[src/rtl/block_shifter_scheduler.sv]
// block_shifter_scheduler: round-robin pairing of NUM_REQ block producers onto the two shifter input slots.
module block_shifter_scheduler #(
  parameter int BLOCK_SIZE     = 64,
  parameter int MAX_NUM_BLOCKS = 1,
  parameter int NUM_REQ        = 4
) (
  input  logic                                                  clk,
  input  logic                                                  rst_n,
  input  logic                                                  i_start,
  input  logic [NUM_REQ-1:0]                                    i_req_valid,
  output logic [NUM_REQ-1:0]                                    o_req_ready,
  input  logic [NUM_REQ-1:0][MAX_NUM_BLOCKS-1:0][BLOCK_SIZE-1:0] i_req_data,
  input  logic [NUM_REQ-1:0][31:0]                              i_req_num,
  input  logic [NUM_REQ-1:0]                                    i_req_last,
  input  logic                                                  i_ready_4_output,
  output logic [1:0]                                            o_out_valid,
  output logic [1:0][MAX_NUM_BLOCKS-1:0][BLOCK_SIZE-1:0]       o_out_data,
  output logic [1:0][31:0]                                      o_out_num,
  output logic [1:0]                                            o_out_last,
  output logic                                                  o_done,
  output logic [31:0]                                           o_pair_count
);
  localparam int PW = NUM_REQ > 1 ? $clog2(NUM_REQ) : 1;
  typedef enum logic [1:0] {IDLE, RUN, FLUSH, DONE} state_t;
  state_t r_state, w_state_nxt;
  logic [PW-1:0] r_ptr, w_a, w_b, w_lst, w_sel;
  logic w_a_ok, w_b_ok, w_load, w_clr, w_acc, w_start;
  logic [NUM_REQ-1:0] r_done_mask, w_elig, w_mask_nxt;
  logic [31:0] r_pair_count;
  logic [1:0] r_out_valid, r_out_last, w_sv, w_sl;
  logic [1:0][31:0] r_out_num, w_sn;
  logic [1:0][MAX_NUM_BLOCKS-1:0][BLOCK_SIZE-1:0] r_out_data, w_sd;
  assign w_load = r_state == RUN && (~|r_out_valid || i_ready_4_output);
  assign w_clr = r_state == FLUSH && (~|r_out_valid || i_ready_4_output);
  assign w_acc = |r_out_valid && i_ready_4_output;
  assign w_start = i_start && (r_state == IDLE || r_state == DONE);
  assign w_elig = i_req_valid & ~r_done_mask;
  assign w_mask_nxt = r_done_mask | (o_req_ready & i_req_last);
  assign w_lst = w_b_ok ? w_b : w_a;
  assign w_state_nxt = w_start ? RUN : (r_state == RUN && &w_mask_nxt) ? FLUSH : w_clr ? DONE : r_state;
  always_comb begin
    logic [PW-1:0] j;
    j = '0;
    w_a_ok = 1'b0;
    w_b_ok = 1'b0;
    w_a = '0;
    w_b = '0;
    for (int k = 0; k < NUM_REQ; k++) begin
      j = PW'((int'(r_ptr) + k) % NUM_REQ);
      if (w_elig[j] && !w_a_ok) begin
        w_a_ok = 1'b1;
        w_a = j;
      end else if (w_elig[j] && !w_b_ok) begin
        w_b_ok = 1'b1;
        w_b = j;
      end
    end
  end
  always_comb begin
    o_req_ready = '0;
    for (int i = 0; i < NUM_REQ; i++)
      o_req_ready[i] = w_load && ((w_a_ok && w_a == PW'(i)) || (w_b_ok && w_b == PW'(i)));
  end
  // Unpicked slots carry the empty-slot encoding: valid 0, num 0, last 1, data 0.
  always_comb begin
    w_sv = '0;
    w_sl = '1;
    w_sn = '0;
    w_sd = '0;
    w_sel = w_a;
    for (int s = 0; s < 2; s++) begin
      w_sel = s == 0 ? w_a : w_b;
      w_sv[s] = w_load && (s == 0 ? w_a_ok : w_b_ok);
      if (w_sv[s]) begin
        w_sn[s] = i_req_num[w_sel] > 32'(MAX_NUM_BLOCKS) ? 32'(MAX_NUM_BLOCKS) : i_req_num[w_sel];
        w_sl[s] = i_req_last[w_sel];
        for (int b = 0; b < MAX_NUM_BLOCKS; b++)
          w_sd[s][b] = 32'(b) < w_sn[s] ? i_req_data[w_sel][b] : '0;
      end
    end
  end
  always_ff @(posedge clk) begin
    if (!rst_n) r_state <= IDLE;
    else r_state <= w_state_nxt;
  end
  always_ff @(posedge clk) begin
    if (!rst_n) begin
      r_ptr <= '0;
      r_done_mask <= '0;
      r_pair_count <= '0;
      r_out_valid <= '0;
      r_out_data <= '0;
      r_out_num <= '0;
      r_out_last <= '1;
    end else begin
      r_done_mask <= w_start ? '0 : w_mask_nxt;
      r_pair_count <= w_start ? '0 : r_pair_count + 32'(w_acc);
      if (w_load && w_a_ok) r_ptr <= w_lst == PW'(NUM_REQ - 1) ? '0 : w_lst + 1'b1;
      if (w_load || w_clr) begin
        r_out_valid <= w_sv;
        r_out_data <= w_sd;
        r_out_num <= w_sn;
        r_out_last <= w_sl;
      end
    end
  end
  assign o_out_valid = r_out_valid;
  assign o_out_data = r_out_data;
  assign o_out_num = r_out_num;
  assign o_out_last = r_out_last;
  assign o_done = r_state == DONE;
  assign o_pair_count = r_pair_count;
endmodule

[config.mk]
export PLATFORM = asap7
export DESIGN_NAME = block_shifter_scheduler
export DESIGN_NICKNAME = d
export VERILOG_FILES = /design/src/rtl/block_shifter_scheduler.sv
export SDC_FILE = /design/constraint.sdc
export NUM_CORES = 1
export LEC_CHECK = 0
export BUFFER_PORTS_ARGS = -buffer_cell BUFx2_ASAP7_75t_R
export CORE_ASPECT_RATIO = 1.4
export CORE_MARGIN = 1
export CORE_UTILIZATION = 30
export CORNER = WC
export DETAILED_ROUTE_END_ITERATION = 8
export PLACE_DENSITY_LB_ADDON = 0.08
export SYNTH_ARGS = -nofsm -noshare
export SYNTH_HDL_FRONTEND = slang
export SYNTH_SLANG_ARGS = --single-unit
export TNS_END_PERCENT = 1
[constraint.sdc]
# times in ps, capacitances in fF
create_clock -name clk -period 870 [get_ports clk]
set_input_delay 87 -clock clk [delete_from_list [all_inputs] [get_ports clk]]
set_output_delay 87 -clock clk [all_outputs]
set_load 10 [all_outputs]
==> results of run 1 <==
## sequential cells by signal, summed over array words and instances (netlist names)
| signal | count |
|---|---|
| o_out_valid | 2 |
| r_done_mask | 4 |
| o_pair_count | 32 |
| r_state | 2 |
| o_out_num | 2 |
| o_out_last | 2 |
| o_out_data | 128 |
| r_ptr | 2 |
## worst register-to-register path: cells and delay by family, from the launching register on
| family | cells | stage delay [ps] |
|---|---|---|
| buffers and inverters | 2 | 163 |
| AO/OA/AOI/OAI | 5 | 359 |
| AND/OR/NAND/NOR | 2 | 99 |
| flip-flops | 1 | 125 |
## path summary, 6_finish.rpt
path,from,to,slack (ps),cells past startpoint
setup / recovery,r_ptr[1]$_SDFFE_PN0P_,o_req_ready[1],55,8
hold / removal,i_req_data[78],o_out_data[78]$_SDFFE_PN0P_,8,3
hold reg to reg,o_out_data[102]$_SDFFE_PN0P_,o_out_data[102]$_SDFFE_PN0P_,77,1
setup reg to reg,r_ptr[1]$_SDFFE_PN0P_,o_out_data[87]$_SDFFE_PN0P_,107,9
## area by class of cell
cell class | count | area, sq um | area share, %
timing repair buffer | 605 | 44.8 | 19.5
inverter | 180 | 7.87 | 3.43
tap | 214 | 6.24 | 2.72
multi-input combinational | 993 | 108 | 47.3
tie | 62 | 2.71 | 1.18
clock inverter | 6 | 0.554 | 0.241
sequential | 174 | 50.7 | 22.1
clock buffer | 26 | 8.05 | 3.51
## stage by stage
| stage | hold WS (ps) | setup WS [ps] | instances | total power [mW] |
|---|---|---|---|---|
| detailed placement | 77.0 | 120 | 2220 | 0.518 |
| global placement | 76.9 | 119 | 2220 | 0.518 |
| global route | 0.0995 | 19.8 | 2260 | 0.782 |
| floorplan | 74.8 | 210 | 1608 | 0.456 |
| CTS | 0.0913 | 33.9 | 2260 | 0.762 |
| finish | 7.97 | 55.0 | 2260 | 0.759 |
## per-layer routing
layer | GRT usage (%) | up-vias
M1 | - | 6412
M2 | 23.8 | 9156
M3 | 21.1 | 1291
M4 | 6.00 | 314
M5 | 4.99 | 3
M6 | 0 | 0
M7 | 0 | -
## logic make-up (layout without fill, tap and decap cells)
logic type / count (synthesis) / count (layout)
flops: 174 / 174
compound gates: 537 / 537
buf+inv: 379 / 817
fa+ha+maj: 1 / 1
simple gates: 441 / 441
xor+xnor: 14 / 14
other cells: 1 / 62
## cell usage in the layout (no fill, tap or decap), drive strengths merged, types with 3 or more instances in the layout
| cell | n |
|---|---|
| OR3 | 19 |
| AOI221 | 64 |
| BUF | 631 |
| AOI211 | 4 |
| DFFHQN | 174 |
| AOI22 | 3 |
| AO22 | 29 |
| OAI21 | 11 |
| OR5 | 12 |
| OA21 | 79 |
| OR4 | 38 |
| TIELO | 62 |
| OR2 | 72 |
| INV | 186 |
| OAI22 | 65 |
| AO32 | 44 |
| NAND2 | 27 |
| AO221 | 3 |
| AND4 | 3 |
| AOI21 | 5 |
| AND2 | 104 |
| XNOR2 | 13 |
| NOR2 | 12 |
| AO21 | 150 |
| AO211 | 4 |
| AND3 | 153 |
| AO31 | 3 |
| OA211 | 72 |
## power breakdown
group          internal, mW  switching, mW  leakage (nW)
logic                 0.119          0.183          2300
registers             0.204        0.00467           449
clock network         0.160         0.0857           185
total                 0.482          0.274          2930
## cells in the mapped netlist (19+ instances only)
library cell and instances:
OR2x2 72, INVx1 180, OAI22x1 65, AO32x1 44, AOI221x1 64, OA21x2 79
OR4x1 38, BUFx2 197, OA211x2 72, NAND2x1 27, OR3x1 19, AO21x1 150
DFFHQNx1 174, AND2x2 103, AO22x1 29, AND3x1 153
==> impl_metrics.toml, run 1 <==
[floorplanning]
core_area_sq_um = 599
die_w_microns = 22.8
dieArea_sq_um = 709
io_pins = 629
initial_core_util_pct = 30.3
chipHeight_microns = 31.1
core.rowCount = 107

[global_route]
grt_start_max_net_pins = 73
grt_pass1_wl_mm = 9.78
grt_pass1_vias = 16200
grt_usage_pct = 11.3
grt_overflow = 0

[routing]
top_layer = "M6"
routedWlPerCell_microns = 3.05
finalWirelength_mm = 6.88
drt_iter0_drc = 377
vias_per_cell = 7.60
wl_m3_mm = 3.00
drc = 0
dr_wl_m4_microns = 876
drtAntennaViolNets = 0
vias = 17200
dr.pass1.iters = 4
wl_m2_mm = 2.54

[finish]
finish.instance_area_sq_um = 229
nNetsFinal = 2429
utilization_pct = 38.3
areaGrowthSynthToFinish_pct = 26.4
drive_gt1_share_pct = 48.3
nFillCells = 3080
n_antenna_cell = 0

[timing]
setup_viol = 0
worst_pin_slew_ps = 320
fin_skew_ps = 10.1
slew_headroom_pct = 0.0627
drv_slew = 0
clock.fmax_ghz = 1.23
rsz0062_at_grt = "no"
fin_crit_ps = 815
finalCritPeriodShare_pct = 93.7
finalHoldViolCount = 0
tns_ps = 0

[critical_path]
crit_chain = "INVx1 > AO21x1 > NAND2x1 > BUFx5 > AND2x2 > AND2x2 > OA21x2 > BUFx2"
path_class = "flip-flop to primary output"
cp-end-kind = "primary output"
worst_setup_path_start_kind = "flip-flop"
slowest_stage = "DFFHQNx1"
max_stage_delay_ps = 125
cp.required_ps = 783
crit_top_cell = "AND2x2"
crit_family = "buffers and inverters"
worst-path-buf-inv = 3
critPathMaxFanout = 72
cp.arrival_ps = 728

[synth]
synth-simple-area-share_pct = 21.8
yosysTopAreaCell = "DFFHQNx1"
synth_compound_area_share_pct = 36.5
yosys.area.top_type_share_pct = 27.9
ys_types = 35
synth_area_sq_um = 182
synth_warnings = 1
synthCells = 1547
async_reset_ff_share_pct = 0
synth_fa_ha_area_share_pct = 0.0723
synth_area_leaders = "DFFHQNx1 (28%), BUFx2 (7.9%), AND3x1 (7.4%)"
synth_xor_area_share_pct = 1.25
syn_avg_cell_area_sq_um = 0.117
yosys_most_used_dff = "DFFHQNx1"
synth_comb_area_leader = "compound AO/OA/AOI/OAI gates"
synth-seq-area-share_pct = 27.9
synth_seq_cells = 174

[outcome]
outcome = "complete, no violations"

[power_and_ir_drop]
p_leak_nw = 2930
peakVddDrop_uv = 1350
powerDensity_mw_per_mm2 = 3310

[placement]
place_area_sq_um = 220
numPortBuffers = 566
hpwlAfterDp_mm = 4.98
place_congestion = 0.577

[clocking]
cts.clk_slew.worst_paths_ps = 21
cts.sinks = 174
numCtsBuffers = 17
htreeDepth = 4
post_cts_resized = 0
cts_max_path_buffers = 2
clock_latency_ps = 120
cts_tree = "done"
cts_hold_buf = 8
cts-root-buf = "BUFx8"
cts_setup_buffers = 0

[worst_hold_path]
hp-class = "input port to flip-flop"

[job]
drv_cap = 0
(Power assumes the default switching activity.)
==> run 2, diff against run 1 <==
Settings changed: CORE_ASPECT_RATIO 1.4 to 1.75.
==> run 2 against run 1 <==
  * Clock skew is 0.22 ps lower
  * Combinational power hardly changed
  * Worst hold slack worse by 1.8 ps
  * Total power is 4.7% lower
  * Design area is 0.20% higher
  * Core utilization hardly changed
  * Global-route usage hardly changed
  * Largest power group unchanged
==> impl_metrics.toml, run 2 (synthesis gave the netlist of run 1 again) <==
[routing]
drtAntennaViolNets = 0
drt_iter0_drc = 309
vias_per_cell = 7.59
dr_wl_m4_microns = 967
finalWirelength_mm = 6.92
top_layer = "M5"
routedWlPerCell_microns = 3.04
vias = 17300
wl_m2_mm = 2.52
wl_m3_mm = 3.10
dr.pass1.iters = 4
drc = 0

[critical_path]
max_stage_delay_ps = 128
cp.required_ps = 783
r2r_slack_ps = 109
crit_top_cell = "AND2x2"
slowest_stage = "DFFHQNx1"
worst_r2r_path_depth = 10
worst_setup_path_start_kind = "flip-flop"
path_class = "flip-flop to primary output"
crit_chain = "INVx1 > AO21x1 > NAND2x1 > BUFx6f > AND2x2 > AND2x2 > OA21x2 > BUFx2"
cp.arrival_ps = 744
critPathMaxFanout = 94
cp-end-kind = "primary output"

[placement]
place_congestion = 0.586
preCtsSetupSlack_ps = 130
dp.cells = 2240
numPortBuffers = 566
hpwlAfterDp_mm = 4.92
place_area_sq_um = 221

[timing]
finalHoldViolCount = 0
tns_ps = 0
clock.fmax_ghz = 1.20
rsz0062_at_grt = "no"
timing.hold.ws_ps = 6.18
slew_headroom_pct = 12.7
finalCritPeriodShare_pct = 95.5
fin_crit_ps = 831
setup_viol = 0
drv_slew = 0
fin_ws_ps = 39.2
worst_pin_slew_ps = 279
fin_skew_ps = 9.89

[outcome]
outcome = "complete, no violations"

[clocking]
cts.sinks = 174
htreeDepth = 4
cts-root-buf = "BUFx8"
cts_tree = "done"
cts_hold_buf = 5
post_cts_resized = 0
clock_latency_ps = 117
numCtsBuffers = 17
cts.clk_slew.worst_paths_ps = 23
cts_setup_buffers = 0
cts_max_path_buffers = 2

[finish]
largest_register_ffs = 128
seqCellArea_sq_um = 50.7
drive_gt1_share_pct = 48.1
layout.cells.most_common = "BUFx2"
instances_no_fill = 2277
layout_common_cells = "BUFx2 (577), INVx1 (180), DFFHQNx1 (174)"
n_antenna_cell = 0
nNetsFinal = 2420
utilization_pct = 38.3
nFillCells = 3127
finish.instance_area_sq_um = 230
areaGrowthSynthToFinish_pct = 26.6
multi_input_area_sq_um = 108

[floorplanning]
dieArea_sq_um = 711
core_area_sq_um = 600
initial_core_util_pct = 30.3
io_pins = 629
core.rowCount = 120
chipHeight_microns = 34.5
die_w_microns = 20.6

[worst_hold_path]
hp-class = "input port to flip-flop"
hold_depth = 3

[global_route]
grt_overflow = 0
grt_pass1_wl_mm = 9.91
grt_pass1_vias = 16300
grt_usage_pct = 11.3
grt_start_max_net_pins = 100

[power_and_ir_drop]
powerDensity_mw_per_mm2 = 3150
finalPower_mw = 0.723
peakVddDrop_uv = 1330
p_leak_nw = 2880

[job]
drv_cap = 0
==> run 2: layout make-up <==
class                           instances  share of cell area [%]
Tie cell                               62                    1.18
Timing Repair Buffer                  596                    19.2
Sequential cell                       174                    22.1
Multi-Input combinational cell        993                    47.2
Clock inverter                         15                    1.61
Inverter                              180                    3.42
Clock buffer                           17                    2.31
Tap cell                              240                    3.04
==> run 2: final timing paths <==
kind,start,to
worst max-delay path,r_ptr[1]$_SDFFE_PN0P_,o_req_ready[1]
worst min-delay path,i_req_data[73],o_out_data[73]$_SDFFE_PN0P_
worst max register to register,r_ptr[1]$_SDFFE_PN0P_,o_out_data[90]$_SDFFE_PN0P_
worst min register to register,o_out_data[102]$_SDFFE_PN0P_,o_out_data[102]$_SDFFE_PN0P_
==> run 2: worst max-delay path: cells and delay by family (launching register included) <==
kind                   cells  cell delay (ps)
buffers and inverters      3              233
AND/OR/NAND/NOR            3              157
flip-flops                 1              128
AO/OA/AOI/OAI              2               94
==> run 2: power by group <==
part	internal [mW]	total, mW	switching, mW
combinational	0.119	0.305	0.184
sequential	0.203	0.209	0.00481
clock	0.113	0.210	0.0966
==> run 2: routing by layer <==
metal | vias up | GRT usage (%)
M3 | 1513 | 22.0
M6 | 0 | 0
M4 | 290 | 6.50
M5 | 0 | 3.63
M2 | 9085 | 23.6
M7 | - | 0
M1 | 6395 | -
